==> src/rtl/bitwise_logic_acc_if.sv <==
// Operand/result bus for bitwise_logic_acc: an operand beat stream in, a result stream out.
// Valid/ready: a transfer happens on a rising edge where valid && ready; the sender holds its payload stable until then.
interface bitwise_logic_acc_if #(
    parameter int WIDTH = 4,
    parameter int CNT_W = 3
);
    logic             in_valid;
    logic             in_ready;
    logic [2:0]       op;
    logic             acc_mode;
    logic             in_last;
    logic [WIDTH-1:0] a;
    logic [WIDTH-1:0] b;
    logic             out_valid;
    logic             out_ready;
    logic [WIDTH-1:0] result;
    logic             zero;
    logic             ones;
    logic [CNT_W-1:0] beats;

    modport master (
        output in_valid, op, acc_mode, in_last, a, b, out_ready,
        input  in_ready, out_valid, result, zero, ones, beats
    );

    modport slave (
        input  in_valid, op, acc_mode, in_last, a, b, out_ready,
        output in_ready, out_valid, result, zero, ones, beats
    );
endinterface

==> src/rtl/bitwise_logic_acc.sv <==
// Registered bitwise logic unit: applies one of eight bitwise ops per beat, or folds
// a multi-beat operand stream into one result, with zero/all-ones flags and a beat count.
module bitwise_logic_acc #(
    parameter int WIDTH = 4,
    parameter int CNT_W = 3
) (
    input  logic               clk,
    input  logic               rst_n,
    bitwise_logic_acc_if.slave bus,
    output logic [1:0]         state_dbg
);
    typedef enum logic [1:0] {
        IDLE = 2'd0,
        ACC  = 2'd1,
        HOLD = 2'd2
    } state_t;

    localparam logic [CNT_W-1:0] CNT_MAX = {CNT_W{1'b1}};
    localparam logic [CNT_W-1:0] CNT_ONE = {{(CNT_W-1){1'b0}}, 1'b1};

    state_t           state_q;
    logic [2:0]       op_q;
    logic [WIDTH-1:0] acc_q;
    logic [CNT_W-1:0] cnt_q;
    logic [WIDTH-1:0] result_q;
    logic             zero_q;
    logic             ones_q;
    logic [CNT_W-1:0] beats_q;

    logic             in_ready_w;
    logic             accept;
    logic [WIDTH-1:0] first_val;
    logic [WIDTH-1:0] fold_val;
    logic [CNT_W-1:0] cnt_inc;

    function automatic logic [WIDTH-1:0] apply_op(input logic [2:0] sel,
                                                  input logic [WIDTH-1:0] x,
                                                  input logic [WIDTH-1:0] y);
        logic [WIDTH-1:0] r;
        case (sel)
            3'b000:  r = x & y;
            3'b001:  r = x | y;
            3'b010:  r = x ^ y;
            3'b011:  r = ~(x & y);
            3'b100:  r = ~(x | y);
            3'b101:  r = ~(x ^ y);
            3'b110:  r = ~x;
            default: r = x;
        endcase
        return r;
    endfunction

    // out_ready -> in_ready is the only combinational path through the block.
    assign in_ready_w = (state_q != HOLD) || bus.out_ready;
    assign accept     = bus.in_valid && in_ready_w;

    always_comb begin
        first_val = apply_op(bus.op, bus.a, bus.b);
        fold_val  = apply_op(op_q, acc_q, bus.a);
        cnt_inc   = (cnt_q == CNT_MAX) ? cnt_q : cnt_q + CNT_ONE;
    end

    always_ff @(posedge clk) begin
        if (!rst_n) begin
            state_q  <= IDLE;
            op_q     <= 3'b000;
            acc_q    <= '0;
            cnt_q    <= '0;
            result_q <= '0;
            zero_q   <= 1'b0;
            ones_q   <= 1'b0;
            beats_q  <= '0;
        end else begin
            case (state_q)
                IDLE, HOLD: begin
                    if (accept) begin
                        // Stream start: op is captured here and reused for every later fold.
                        op_q  <= bus.op;
                        acc_q <= first_val;
                        cnt_q <= CNT_ONE;
                        if (!bus.acc_mode || bus.in_last) begin
                            state_q  <= HOLD;
                            result_q <= first_val;
                            zero_q   <= (first_val == '0);
                            ones_q   <= (first_val == '1);
                            beats_q  <= CNT_ONE;
                        end else begin
                            state_q <= ACC;
                        end
                    end else if (state_q == HOLD && bus.out_ready) begin
                        state_q <= IDLE;
                    end
                end
                ACC: begin
                    if (bus.in_valid) begin
                        acc_q <= fold_val;
                        cnt_q <= cnt_inc;
                        if (bus.in_last) begin
                            state_q  <= HOLD;
                            result_q <= fold_val;
                            zero_q   <= (fold_val == '0);
                            ones_q   <= (fold_val == '1);
                            beats_q  <= cnt_inc;
                        end
                    end
                end
                default: state_q <= IDLE;
            endcase
        end
    end

    assign bus.in_ready  = in_ready_w;
    assign bus.out_valid = (state_q == HOLD);
    assign bus.result    = result_q;
    assign bus.zero      = zero_q;
    assign bus.ones      = ones_q;
    assign bus.beats     = beats_q;
    assign state_dbg     = state_q;
endmodule

==> src/flat_wrapper.sv <==
// flat-port wrapper written by rule: the top's interface ports become plain ports
module bitwise_logic_acc_flat 
#(
    parameter int WIDTH = 4,
    parameter int CNT_W = 3
)
  (clk, rst_n, state_dbg, bus_in_valid, bus_op, bus_acc_mode, bus_in_last, bus_a, bus_b, bus_out_ready, bus_in_ready, bus_out_valid, bus_result, bus_zero, bus_ones, bus_beats);
  bitwise_logic_acc_if #(.WIDTH(WIDTH), .CNT_W(CNT_W)) bus_i ();
  input  logic clk;
  input  logic rst_n;
  output logic [1:0] state_dbg;
  input wire logic [$bits(bus_i.in_valid)-1:0] bus_in_valid;
  input wire logic [$bits(bus_i.op)-1:0] bus_op;
  input wire logic [$bits(bus_i.acc_mode)-1:0] bus_acc_mode;
  input wire logic [$bits(bus_i.in_last)-1:0] bus_in_last;
  input wire logic [$bits(bus_i.a)-1:0] bus_a;
  input wire logic [$bits(bus_i.b)-1:0] bus_b;
  input wire logic [$bits(bus_i.out_ready)-1:0] bus_out_ready;
  output wire logic [$bits(bus_i.in_ready)-1:0] bus_in_ready;
  output wire logic [$bits(bus_i.out_valid)-1:0] bus_out_valid;
  output wire logic [$bits(bus_i.result)-1:0] bus_result;
  output wire logic [$bits(bus_i.zero)-1:0] bus_zero;
  output wire logic [$bits(bus_i.ones)-1:0] bus_ones;
  output wire logic [$bits(bus_i.beats)-1:0] bus_beats;
  assign bus_i.in_valid = bus_in_valid;
  assign bus_i.op = bus_op;
  assign bus_i.acc_mode = bus_acc_mode;
  assign bus_i.in_last = bus_in_last;
  assign bus_i.a = bus_a;
  assign bus_i.b = bus_b;
  assign bus_i.out_ready = bus_out_ready;
  assign bus_in_ready = bus_i.in_ready;
  assign bus_out_valid = bus_i.out_valid;
  assign bus_result = bus_i.result;
  assign bus_zero = bus_i.zero;
  assign bus_ones = bus_i.ones;
  assign bus_beats = bus_i.beats;
  bitwise_logic_acc #(.WIDTH(WIDTH), .CNT_W(CNT_W)) u_core (.clk(clk), .rst_n(rst_n), .bus(bus_i), .state_dbg(state_dbg));
endmodule
==> config.mk <==
export PLATFORM = ihp-sg13g2
export DESIGN_NAME = bitwise_logic_acc_flat
export DESIGN_NICKNAME = d
export VERILOG_FILES = /design/src/rtl/bitwise_logic_acc_if.sv /design/src/rtl/bitwise_logic_acc.sv /design/src/flat_wrapper.sv
export SDC_FILE = /design/constraint.sdc
export NUM_CORES = 1
export LEC_CHECK = 0
export ABC_AREA = 1
export BUFFER_PORTS_ARGS = -buffer_cell sg13g2_buf_2
export CAP_MARGIN = 0
export CORE_UTILIZATION = 45
export CTS_CLUSTER_DIAMETER = 50
export DETAILED_ROUTE_END_ITERATION = 6
export HOLD_SLACK_MARGIN = 0.06
export PLACE_DENSITY = 0.64
export RECOVER_POWER = 50
export SLEW_MARGIN = 30
export SYNTH_ARGS = -nofsm -noshare
export SYNTH_HDL_FRONTEND = slang
export SYNTH_SLANG_ARGS = --single-unit
==> constraint.sdc <==
create_clock -name clk -period 1.4 [get_ports clk]
set_clock_uncertainty 0.2 [all_clocks]
set_input_delay 0.28 -clock clk [delete_from_list [all_inputs] [get_ports clk]]
set_output_delay 0.28 -clock clk [all_outputs]
set_load 0.05 [all_outputs]
### Yosys cells after proc, flatten, opt, wreduce, memory -nomap -nowiden

Cells that the tools add are included.

* bits in registers: 21
* bits of input ports: 17
* output and inout port bits: 13
* logic and storage cells: 97

* add/sub/neg operators: 1
* equal/unequal tests: 23
* muxes and demuxes: 35
* bitwise operators: 14
* reduce and logical (&&, ||, !) cells: 16

Operator list (count)
* $pmux W4 S7: 2
* $not A4 Y4: 8
* $mux W4: 6
* $eq A3 B3 Y1 const B: 7
* $mux W3: 7
* $pmux W4 S2: 2
* $eq A3 B2 Y1 const B: 4
* $pmux W3 S2: 2
* $mux W2: 5
* $and A4 B4 Y4: 2
* $eq A4 B4 Y1 const B: 2
* $logic_not A4 Y1: 2
* $mux W1: 8
* $or A4 B4 Y4: 2
* $xor A4 B4 Y4: 2
* $eq A3 B1 Y1 const B: 2
* $logic_not A3 Y1: 2
* $ne A2 B2 Y1 const B: 3
* $reduce_and A3 Y1: 2
* $reduce_and A5 Y1: 1
* $ne A2 B1 Y1 const B: 2
* $pmux W1 S2: 2
* $pmux W2 S2: 1
* $add A3 B1 Y3 const B: 1
* 10 further kinds: 12

### Longest topological paths before layout

Gate-level depths: netlist of run 1.

* depth after elaboration: 7
* mapped depth: 12

### Worst setup path before layout of run 1

No wires, ideal clock.

* kind: register to register
* start point: register u_core.state_q[0], in the netlist u_core.state_dbg[0]
* end point: register u_core.ones_q, in the netlist u_core.bus.ones
* setup time: 0.124 ns
* arrival: 1.207 ns
* required time: 1.076 ns
* setup slack: -0.131 ns
* cell stages (with the launch flop): 10
* path buffers: 1
* cell sequence: dfrbpq_1 inv_1 nor2_2 a21oi_2 nor2b_2 buf_8 nand3_1 nor2_1 nand2_1 a21oi_1

* word-level cells in the longest chain between the ends: 5

Ends and longest elaborated chain
* start, declared: line bitwise_logic_acc.sv:21 `state_t state_q;`
* start signal, assigned: line bitwise_logic_acc.sv:65 `state_q <= IDLE;`
* start signal, assigned: line bitwise_logic_acc.sv:82 `state_q <= HOLD;`
* start signal, assigned: line bitwise_logic_acc.sv:88 `state_q <= ACC;`
* $ne A2 B2 Y1: line bitwise_logic_acc.sv:54 `assign in_ready_w = (state_q != HOLD) || bus.out_ready;`
* $logic_or A1 B1 Y1: line bitwise_logic_acc.sv:54
* $logic_and A1 B1 Y1: line bitwise_logic_acc.sv:55 `assign accept = bus.in_valid && in_ready_w;`
* $ne A2 B1 Y1 (no line)
* $reduce_and A5 Y1 (no line)
* end signal, assigned: line bitwise_logic_acc.sv:85 `ones_q <= (first_val == '1);`
* end signal, assigned: line bitwise_logic_acc.sv:102 `ones_q <= (fold_val == '1);`
* end, declared: line bitwise_logic_acc.sv:27 `logic ones_q;`

Several ways; a longest one is shown, not always the timed one.
A chain may end at the register's enable or synchronous reset.

### Worst setup path after layout of run 1

* start point: register u_core.op_q[0]
* end point: register u_core.ones_q, in the netlist u_core.bus.ones

* word-level cells in the longest chain between the ends: 6

Ends and longest elaborated chain
* start, declared: line bitwise_logic_acc.sv:22 `logic [2:0] op_q;`
* start signal, assigned: line bitwise_logic_acc.sv:78 `op_q <= bus.op;`
* $eq A3 B3 Y1 (tied with other cells): line bitwise_logic_acc.sv:40 `case (sel)`
* $pmux W4 S7 *: line bitwise_logic_acc.sv:40
* $eq A4 B4 Y1 *: line bitwise_logic_acc.sv:102
* $mux W1 *: line bitwise_logic_acc.sv:98 `if (bus.in_last) begin`
* $mux W1 *: line bitwise_logic_acc.sv:95 `if (bus.in_valid) begin`
* $pmux W1 S2 *: line bitwise_logic_acc.sv:74 `case (state_q)`

Mark *: on every way between the ends. The rest lies on a longest branch, timed or not. The select of a mux whose other input is x is not followed.

==> results.md, run 1 <==
- In this run the standard cell core region covers around 6600 um^2.
- The count of H-tree levels built during CTS is 2.
- Setup repair after global routing could not meet its margin everywhere.
- The logic depth of the worst path, buffers included is 10.
- After legalization and detailed placement, the total HPWL measured 5910 um.
- The pin slew with the least headroom to its limit is roughly 230 ps.
- From bottom edge to top edge, the die measures between 100 and 150 um.
- IR analysis of the VDD net gives a maximum drop of between 4 and 5 mV.
- The number of max-fanout violations in the final report is 0.
- The clock tree from TritonCTS is built.
- In this run, CTS created clock tree buffers numbering 5.
- In this run the critical register-to-register path is captured at u_core.bus.ones.
- STA puts the critical path data arrival time at around 1300 ps.
- The via density per instance is around 5.3.
- The run finished with clean final reports.
- Counting distinct cell types in the post-synthesis netlist gives 23.
- For this run, the number of Yosys warnings is 1.
- The fraction of the core area covered by cells at the end of the flow is 0.630.
- STA classifies the critical path startpoint as a register.
- The class of the tightest hold or removal check is register to register.
- Of the cells placed in the final design, the portion with a size suffix greater than 1 is 0.171.
- The final worst slack is between 7 and 8 ps.
- In this design, the stage delay of the slowest critical-path cell is 250 ps.
- Dividing the detail-routed wire length by the instance count gives ~19 um.
- The total power divided by cell area is about 420 nW/um^2.
- The clock-pin slew of the registers on the worst-case setup and hold paths is 40 ps.
- Of all nets on the critical path, the largest fanout is 6.
- The count of buffers added on input and output ports is 29.
- After detailed placement, the total cell area comes to just under 4000 um^2.
- The synthesis-to-layout area growth is 32.1%.
- On the critical path the largest part of the delay comes from simple AND/OR/NAND/NOR gates.
- The complex-gate fraction of the synthesized area was 0.182.
- The via count of the first global-routing pass is ~2,100.
- The number of core rows is 21.
- The finished cells cover roughly 4200 um^2.
- STA classifies the critical path endpoint as a register.
- The first detailed-routing pass took 4 iterations.
- For this run, design rule violations remaining after detail routing come to 0.
- Traced cell by cell, the critical path runs through inv_4 -> nor3_2 -> buf_2 -> a21oi_1 -> nand2b_1 -> nand3_1 -> nand2_1 -> nor2_1 -> nand2_1 -> a21oi_1.
- The slack of the worst reg-to-reg path is about 7 ps.
- The total overflow reported by the global router is 0.
- The tool flagged a number of max-cap violations equal to 0.
- The post-placement worst setup slack is -176 ps.
- The total detailed-routing wirelength is 7470 um.
- Once detail routing completed, the nets flagged for antenna violations numbered 0.
- At the end of routability-driven placement, the weighted congestion stood at roughly 0.5.
- The final net count is roughly 410.
- The required time of the critical path is 1270 ps.
- After synthesis the cells add up to approximately 3100 um^2.
- The depth of the most critical reg-to-reg path is 10.
- The library cell used as clock root buffer is sg13g2_buf_4.
- By area, the combinational part of the netlist is dominated by simple AND/OR/NAND/NOR gates.
- The reg-to-reg critical path startpoint is u_core.op_q[0].
- Pin placement for this block handled 30 I/O pins.
- The number of antenna diodes in the final layout is 0.
- Together, buffers and inverters on the worst path number 2.
- The total power is between 0.0015 and 0.002 W.
- From left edge to right edge, the die measures around 120 um.
- The first global-routing pass estimated ~12,000 um of wire.
- Measured against the total synthesized area, the mux share comes to 0.
- The number of antenna violations at the first check in global routing is 0.
- The period utilization is 0.995.
- Setup violations remaining at the end of the flow were counted as 0.
- For this block, the initial DRC count from the detailed router was 83.
- For this design, the sink count on the clock tree is 21.
- The most critical setup path has its endpoint at u_core.bus.ones.
- For this block, the via count after detailed routing is approximately 2,100.
- During tapcell insertion the tool placed 0 well taps.
- The largest net degree at the start of global routing is 9.
- For this configuration, the core starts out at a cell density of 0.477.
- The start-to-end type of the worst setup path is register to register.
- The gate count after technology mapping is ~280.
- The clock period could shrink to between 1000 and 1500 ps.
- The maximum clock frequency is roughly 700 MHz.
- The launch point of the critical path is u_core.op_q[0].
- Counting flops and latches in the post-synthesis netlist gives 21.
- The critical-path cell with the highest stage delay is sg13g2_dfrbpq_2.
- The maximum clock path buffer count is 2.
- Hold repair after CTS inserted 0 buffers.
- Of the total synthesized cell area, the portion taken by XOR and XNOR cells is 0.
- The sequential-to-total area share from yosys stat is 0.327.
- The simple logic cell fraction of the synthesized area is 0.407.
- Summed over all cells, the static leakage comes to between 150 and 200 nW.
- The max-slew violation count is 0.
- The area of the die is 14,100 um^2.
- The summed negative setup slack over all endpoints is 0 ps.
- In this run the mean area of a mapped cell was ~11 um^2.
- In this run the tightest slew margin relative to its limit is 0.910.
- The number of hold violations in the final report came to 0.
- The clock latency at the later pin of the worst-skew pair is 190 ps.
- Across every metal layer, demand over resource in global routing totals 0.0722.
layout by cell type, fill, tap and decap left out, types with 8 or more instances in the layout:
cell             instances
sg13g2_buf_2            26
sg13g2_buf_1            72
sg13g2_tiehi            21
sg13g2_dfrbpq_1         16
sg13g2_nor2_2            8
sg13g2_nor2_1           27
sg13g2_a21oi_1          34
sg13g2_nand2_1          62
sg13g2_o21ai_1          26
sg13g2_nand2b_1         11
sg13g2_nand3_1          22
sg13g2_inv_1            26
logic make-up after synthesis:
group                  count (synthesis)
and+or+nand+nor                      155
DFF                                   21
other                                  1
AOI/OAI and AO/OA                     62
buffers and inverters                 37
Yosys cell counts:
cell type,instances,share of area
sg13g2_a21oi_1,34,0.098
sg13g2_a21oi_2,2,0.0092
sg13g2_and2_1,4,0.012
sg13g2_buf_1,2,0.0046
sg13g2_buf_2,2,0.0058
sg13g2_buf_4,1,0.0046
sg13g2_buf_8,1,0.0075
sg13g2_dfrbpq_1,21,0.33
sg13g2_inv_1,26,0.045
sg13g2_inv_2,3,0.0069
sg13g2_inv_4,2,0.0069
sg13g2_nand2_1,65,0.15
sg13g2_nand2b_1,11,0.032
sg13g2_nand3_1,22,0.063
sg13g2_nand3b_1,2,0.0081
sg13g2_nor2_1,33,0.076
sg13g2_nor2_2,2,0.0069
sg13g2_nor2b_1,7,0.020
sg13g2_nor2b_2,1,0.0040
sg13g2_nor3_1,3,0.0087
sg13g2_nor3_2,5,0.026
sg13g2_o21ai_1,26,0.075
sg13g2_tiehi,1,0.0023
metal layers:
layer | vias to the layer above | GRT usage | wire length [um]
Metal5 | - | 0 | 0
Metal4 | 0 | 0 | 205
Metal3 | 48 | 0.122 | 3310
Metal2 | 921 | 0.172 | 3950
Metal1 | 1128 | - | -
worst min-delay path: stages, from the launching register on:
cell	delay [ps]
sg13g2_dfrbpq_1	180
sg13g2_inv_1	30
sg13g2_a21oi_1	50
worst min-delay path by stage:
stage / start / to / slack (ps) / cells past startpoint
floorplan: u_core.cnt_q[0] / u_core.cnt_q[0] / 90 / 2
global placement: u_core.bus.beats[0] / u_core.bus.beats[0] / 80 / 2
detailed placement: u_core.bus.beats[0] / u_core.bus.beats[0] / 80 / 2
CTS: rst_n / u_core.bus.beats[2] / 90 / 3
global route: rst_n / u_core.bus.beats[2] / 90 / 3
finish: u_core.bus.beats[1] / u_core.bus.beats[1] / 90 / 2
sequential cells by signal, indices dropped and copies added (netlist names):
| name | cells |
|---|---|
| u_core.state_dbg | 2 |
| u_core.bus.ones | 1 |
| u_core.bus.zero | 1 |
| u_core.op_q | 3 |
| u_core.acc_q | 4 |
| u_core.cnt_q | 3 |
| u_core.bus.result | 4 |
| u_core.bus.beats | 3 |
per-stage QoR:
stage	cells	hold slack, ps
2_1_floorplan	296	89.6
3_3_place_gp	372	82.0
3_5_place_dp	372	82.7
4_1_cts	381	87.4
5_1_grt	397	90.2
6_report	397	87.1
where the power goes:
part / internal, W / switching, W / total, W
combinational: 0.000198 / 0.000343 / 0.000542
sequential: 0.000907 / 0.0000411 / 0.000948
clock: 0.000138 / 0.000137 / 0.000275
total: 0.00124 / 0.000521 / 0.00176
layout make-up:
cell class | count | area (um^2)
inverters | 31 | 194
repair buffers | 99 | 773
multi-input cells | 217 | 1910
fillers | 413 | 2440
clock inverters | 3 | 16.3
clock buffers | 5 | 72.6
flip-flops and latches | 21 | 1040
tie cells | 21 | 152
what timing repair did:
| action | 4_1_cts | 5_1_grt |
|---|---|---|
| gates resized for setup | 6 | 17 |
| endpoints found under the setup margin | 3 | 9 |
| setup buffers | 2 | 17 |
| pin swaps | 3 | 11 |
Power figures use the tool's default switching activity.
==> run 2, diff against run 1 <==
PLACE_DENSITY = default   (was 0.64)
PLACE_DENSITY_LB_ADDON = 0.25   (was default)
==> run 2 against run 1 <==
Compared with the run above:
- sequential share of layout area is 0.73 points higher
- via count shrank 6.2%
- clock-buffer cell count did not move
- worst setup slack better by 30 ps
- sequential cell count stayed put
- final cell count shrank 3.8%
- first-iteration DRC count up 20%
- combinational power is 4% lower
- maximum frequency grew 2.2%
- power fell by 0.51%
- worst hold slack improved by 4.6 ps
==> results.md, run 2 (same netlist as run 1, synthesis figures left out) <==
- The maximum clock path buffer count is 2 (unchanged).
- The number of antenna violations at the first check in global routing was 0 (unchanged).
- Leaving out fill and tap cells, the most frequent cells in the layout are sg13g2_nand2_1 (61), sg13g2_buf_1 (59), sg13g2_a21oi_1 (32).
- The maximum clock frequency is 734 MHz (+2.2%).
- The clock-pin slew of the registers on the worst-case setup and hold paths is 40 ps (about the same).
- The clock latency at the later pin of the worst-skew pair is 190 ps (about the same).
- The number of maximum-capacitance violations is 0 (unchanged).
- The start-to-end type of the worst setup path is input port to register.
- The estimated wirelength of the detail-placed design is 5680 um (-3.9%).
- TritonCTS built the clock tree.
- The total via count in the routed design is 1,968 (-6.2%).
- The number of hold violations in the final report was 0 (unchanged).
- The critical-path cell with the highest stage delay is sg13g2_nor2_1.
- The final net count is 398 (-3.6%).
- The time the final worst path needs with I/O delays and setup is 1360 ps (-30.2 ps).
- The class of the tightest hold or removal check is input port to register.
- The total overflow reported by the global router is 0 (unchanged).
- The number of buffers inserted for hold repair after clock tree synthesis is 0 (unchanged).
- The library cell used most frequently in the layout, excluding fill and tap cells, is sg13g2_nand2_1.
- The via density per instance is 5.15 (-2.5%).
- The global-route wire length before repair is 11,400 um (-2.2%).
- The fraction of the core area covered by cells at the end of the flow came to 0.612 (-0.0179).
- The wire length on Metal4 is 259 um (+26%).
- The x dimension of the die is 119 um (unchanged).
- The number of max-fanout violations in the final report came to 0 (unchanged).
- The number of antenna repair diodes came to 0 (unchanged).
- The final antenna-violating net count is 0 (unchanged).
- The placeable core region is 6590 um^2 (unchanged).
- The maximum net fanout on the critical path is 4 (-2).
- The clock buffer count from CTS is 5 (unchanged).
- The sink count of the clock tree is 21 (unchanged).
- The area of the die is 14,100 um^2 (unchanged).
- The post-route Metal2 wirelength was 3720 um (-5.9%).
- The via count of the first global-routing pass is 1,931 (-6.2%).
- The final estimated routing congestion in global placement is 0.502 (+0.32%).
- The total setup violations reported at the end of the flow came to 0 (unchanged).
- The summed negative setup slack over all endpoints is 0 ps (unchanged).
- The worst supply voltage drop on vdd is 2.68 mV (-42%).
- The library cell used as clock root buffer is sg13g2_buf_4.
- The vertical die dimension is 119 um (unchanged).
- The number of remaining DRC errors is 0 (unchanged).
- The number of core rows is 21 (unchanged).
- The max-slew violation count is 0 (unchanged).
- The total detailed-routing wirelength is 6910 um (-7.5%).
- The standby leakage power is 175 nW (+7.6%).
- The critical path endpoint category is a register.
- The quantity of I/O buffers inserted on ports is 29 (unchanged).
- The routed length on Metal3 came to 2930 um (-11%).
- The data arrival time of the worst path was 1230 ps (-30 ps).
- The run finished with clean final reports.
- STA classifies the critical path startpoint as an input port.
- The largest net degree at the start of global routing is 9 (unchanged).
- From synthesis to final layout, the design area changed by 28.3%.
- The required time of the critical path was 1270 ps (about the same).
- The number of placed I/O pins is 30 (unchanged).
- The pin slew with the least headroom to its limit is 224 ps (-1.74 ps).
- The normalized max-slew margin was 0.911 (about the same).
- The count of H-tree levels built during CTS was 2 (unchanged).
- The signal on the critical path passes through buf_2 -> buf_1 -> nor2_1 -> inv_1 -> o21ai_1 -> nand2b_1 -> nand3_1 -> nand3_1 -> nor2_1 -> nand2_1 -> a21oi_1.
- Setup repair after global routing could not meet its margin everywhere.
- The DRC marker count from the first detailed-route iteration is 100 (+20%).
- The ratio of cells with drive above 1 in the final layout came to 0.168 (-0.00375).
- The number of tap instances is 0 (unchanged).
- The total power divided by cell area was 435 nW/um^2 (+2.4%).
- The length of the first detailed-routing pass in iterations is 4 (unchanged).
- The peak per-stage delay on the critical path came to 150 ps (-100 ps).
- The aggregate global-route resource usage is 0.0717 (-0.000511).
- The post-detailed-route wirelength per cell came to 18.1 um (-3.8%).
- The period utilization is 0.973 (-0.0216).
- The initial cell density of the core is 0.477 (unchanged).
-- run 2: metrics by stage --
stage                     instances  hold slack, ps  instance area [um^2]  total power (W)  setup slack (ps)
after detailed placement        367            89.4                  3840          0.00145              -106
after global placement          367            77.4                  3840          0.00145             -78.1
after floorplan                 296            89.6                  3290          0.00128             -6.87
after CTS                       376            82.6                  3940          0.00175              16.5
final                           382            91.8                  4040          0.00176              37.3
after global routing            382            85.6                  4040          0.00186             -65.5
-- run 2: layout make-up --
type | instances | area [um^2]
clock buffer | 5 | 72.6
clock inverter | 3 | 16.3
fill | 383 | 2560
inverter | 31 | 191
multi-input combinational | 217 | 1900
sequential | 21 | 1040
tie | 21 | 152
timing repair buffer | 84 | 666
-- run 2: critical path, delay by kind of cell --
family          cells  cell delay [ps]
simple gates        6              560
buf+inv             3              220
compound gates      2              180
-- run 2: power by group --
| part | total [W] | internal [W] | switching (W) |
|---|---|---|---|
| combinational | 0.000523 | 0.000189 | 0.000334 |
| sequential | 0.000945 | 0.000906 | 0.0000388 |
| clock | 0.000288 | 0.000138 | 0.000149 |
-- run 2: worst paths after layout --
kind / slack [ps] / end / cells after the start / start
max: 40 / u_core.bus.ones / 11 / bus_op[1]
min: 90 / u_core.bus.beats[0] / 3 / rst_n
max reg2reg: 40 / u_core.bus.ones / 8 / u_core.op_q[2]
min reg2reg: 90 / u_core.bus.beats[1] / 2 / u_core.bus.beats[1]
-- run 2: routing by layer --
| layer | vias to the layer above | share of wire | GRT usage |
|---|---|---|---|
| Metal1 | 1100 | - | - |
| Metal2 | 815 | 0.54 | 0.187 |
| Metal3 | 53 | 0.42 | 0.109 |
| Metal4 | 0 | 0.037 | 0 |
| Metal5 | - | 0 | 0 |
-- run 2: repair_timing --
item,4_1_cts,5_1_grt
resized for setup,3,19
hold endpoints to repair,0,0
setup buffers,1,6
setup endpoints to repair,1,11
pin swaps,1,12
==> run 3, diff against run 2 <==
--- a/config.mk
+++ b/config.mk
@@ -8,2 +8,3 @@
 export ABC_AREA = 1
+export ABC_CLOCK_PERIOD_IN_PS = 1400
 export BUFFER_PORTS_ARGS = -buffer_cell sg13g2_buf_2
==> constraint.sdc (replaced) <==
create_clock -name clk -period 1.4 [get_ports clk]
set_clock_uncertainty 0.2 [all_clocks]
set_input_delay 0.14 -clock clk [delete_from_list [all_inputs] [get_ports clk]]
set_output_delay 0.14 -clock clk [all_outputs]
set_load 0.05 [all_outputs]
==> run 3 against run 2 <==
Compared with the run above:
- non-clock buffer count fell by 10
- first-iteration DRC count rose by 32%
- cell area decreased by 0.31%
- critical path type is now register to register
- core utilization fell by 0.19 points
- global-route usage shrank 0.26 points
- final cell count decreased by 2.6%
- sequential share of layout area grew 0.13 points
- largest power group unchanged
- combinational power about the same
- highest routed layer unchanged
- via count up 2.7%
- die area is the same
==> results.md, run 3 (same netlist as run 1, synthesis figures left out) <==
- The DRC marker count from the first detailed-route iteration is 132 (+32%).
- The number of tap instances came to 0 (unchanged).
- The clock buffer count from CTS came to 5 (unchanged).
- The fraction of the core area covered by cells at the end of the flow is 0.610 (-0.00193).
- The final net count is 388 (-2.5%).
- The quantity of I/O buffers inserted on ports is 29 (unchanged).
- The via density per instance is 5.44 (+5.5%).
- The count of H-tree levels built during CTS is 2 (unchanged).
- The sink count of the clock tree is 21 (unchanged).
- The worst supply voltage drop on vdd is 4.01 mV (+49%).
- The number of core rows was 21 (unchanged).
- The clock-pin slew of the registers on the worst-case setup and hold paths is 50 ps (about the same).
- The largest net degree at the start of global routing is 9 (unchanged).
- Setup repair after global routing could not meet its margin everywhere.
- Leaving out fill and tap cells, the most frequent cell in the layout is sg13g2_nand2_1.
- The slack of the worst reg-to-reg path came to 3 ps (-30 ps).
- The pin slew with the least headroom to its limit is 228 ps (+4.05 ps).
- The data arrival time of the worst path is 1280 ps (+50 ps).
- The max-slew violation count was 0 (unchanged).
- The total detailed-routing wirelength was 6960 um (+0.65%).
- The via count of the first global-routing pass is 2,011 (+4.1%).
- The final estimated routing congestion in global placement is 0.496 (-1.1%).
- The area growth from synthesis to layout is 27.9%.
- The total overflow reported by the global router was 0 (unchanged).
- The Metal4 track demand over resource in global routing is 0 (unchanged).
- The standby leakage power is 172 nW (-2.1%).
- The number of maximum-capacitance violations is 0 (unchanged).
- The ratio of cells with drive above 1 in the final layout is 0.159 (-0.00894).
- The post-placement worst setup slack came to -46.2 ps (+60.1 ps).
- The total power divided by cell area is 436 nW/um^2 (+0.33%).
- The total via count in the routed design was 2,022 (+2.7%).
- The number of antenna violations at the first check in global routing came to 0 (unchanged).
- The estimated wirelength of the detail-placed design was 5370 um (-5.4%).
- The clock tree from TritonCTS is built.
- The worst min-delay path startpoint is bus_op[0].
- The final antenna-violating net count was 0 (unchanged).
- The reg-to-reg critical path startpoint is u_core.op_q[2].
- The worst hold slack is 59.6 ps (-32.1 ps).
- The global-route wire length before repair is 11,200 um (-2.2%).
- The root buffer cell chosen for the clock tree is sg13g2_buf_4.
- The placeable core region is 6590 um^2 (unchanged).
- The worst setup path is of the register to register kind.
- The number of hold violations in the final report is 0 (unchanged).
- The required time of the critical path is 1280 ps (about the same).
- The maximum clock frequency was 716 MHz (-2.4%).
- The vertical die dimension came to 119 um (unchanged).
- The period utilization came to 0.998 (+0.0242).
- The class of the tightest hold or removal check is input port to register.
- The count of cells along the worst hold path is 4 (+1).
- The worst hold path terminates at u_core.op_q[0].
- The normalized max-slew margin came to 0.909 (-0.00161).
- The clock latency at the later pin of the worst-skew pair is 200 ps (about the same).
- The area of the die is 14,100 um^2 (unchanged).
- The Metal3 demand-to-capacity share in global routing is 0.107 (-0.00230).
- The time the final worst path needs with I/O delays and setup was 1400 ps (+33.9 ps).
- The run finished with clean final reports.
- The number of max-fanout violations in the final report is 0 (unchanged).
- The number of remaining DRC errors is 0 (unchanged).
- The post-detailed-route wirelength per cell came to 18.7 um (+3.4%).
- The maximum clock path buffer count is 2 (unchanged).
- The total power is 0.00176 W (about the same).
- The length of the first detailed-routing pass in iterations came to 4 (unchanged).
- The worst setup path is captured at a register.
- The initial cell density of the core is 0.477 (unchanged).
- The number of antenna repair diodes is 0 (unchanged).
- The kind of launch point of the worst setup path is a register.
- The final worst slack is 3.49 ps (-33.9 ps).
- In this run the critical register-to-register path is captured at u_core.bus.ones.
- The total setup violations reported at the end of the flow came to 0 (unchanged).
- In the layout the commonest cells are sg13g2_nand2_1 (59), sg13g2_buf_1 (48), sg13g2_a21oi_1 (34).
- The depth of the most critical reg-to-reg path is 11 (+3).
- The Metal2 usage is 0.178 (-0.00915).
- The aggregate global-route resource usage was 0.0690 (-0.00263).
- The maximum net fanout on the critical path is 7 (+3).
- The global routing stage identified its most utilized layer as Metal2.
- The number of placed I/O pins is 30 (unchanged).
- The x dimension of the die is 119 um (unchanged).
## run 3: changes by cell type in the layout (fill, tap and decap cells not counted), sizes merged
cell,delta
buf,-16
dlygate4sd3,+6
## run 3: routing by layer
| layer | routed length, um | part of all wire | up-vias |
|---|---|---|---|
| Metal2 | 3660 | 0.53 | 880 |
| Metal3 | 3020 | 0.43 | 61 |
| Metal5 | 0 | 0 | - |
| Metal1 | - | - | 1081 |
| Metal4 | 269 | 0.039 | 0 |
## run 3: where the power goes
part | switching [W] | total [W] | internal, W
combinational | 0.000329 | 0.000520 | 0.000191
sequential | 0.0000420 | 0.000949 | 0.000907
clock | 0.000148 | 0.000286 | 0.000138
total | 0.000519 | 0.00176 | 0.00124
## run 3: layout make-up
cell class | instances | area (um^2)
inverter | 31 | 192
sequential | 21 | 1040
clock inverter | 3 | 16.3
fill | 399 | 2570
tie | 21 | 152
multi-input combinational | 217 | 1890
timing repair buffer | 74 | 657
clock buffer | 5 | 72.6
## run 3: repair_timing
item                                   in CTS  in global routing
resized for setup                           0                 21
setup buffers                               0                 15
endpoints found under the hold margin       9                  0
setup endpoints to repair                   0                 10
hold buffers                                6                  0
## run 3: how the worst max path moves through the flow
stage	startpoint	end	slack, ps
after floorplan	u_core.state_dbg[0]	u_core.bus.ones	-7
after global placement	bus_op[2]	u_core.bus.ones	-20
after detailed placement	bus_op[2]	u_core.bus.ones	-50
after CTS	u_core.state_dbg[0]	u_core.bus.zero	4
after global routing	u_core.op_q[2]	u_core.bus.ones	-110
final	u_core.op_q[2]	u_core.bus.ones	3
## run 3: worst max-delay path: stages (launching register included)
cell and delay, ps:
sg13g2_dfrbpq_2 250, sg13g2_nand2_2 100, sg13g2_nor2_2 90, sg13g2_nand2_1 100
sg13g2_nand2_2 60, sg13g2_nor2_2 40, sg13g2_nand3_1 60, sg13g2_buf_1 80
sg13g2_nand3_1 100, sg13g2_nor2_1 70, sg13g2_nand2_1 60, sg13g2_a21oi_1 60
## run 3: stage by stage
step	area [um^2]	instances	TNS [ps]
global placement	3660	343	-33.9
finish	4020	372	0
CTS	3850	357	0
global route	4020	372	-398
detailed placement	3660	343	-76.6
floorplan	3290	296	-6.87
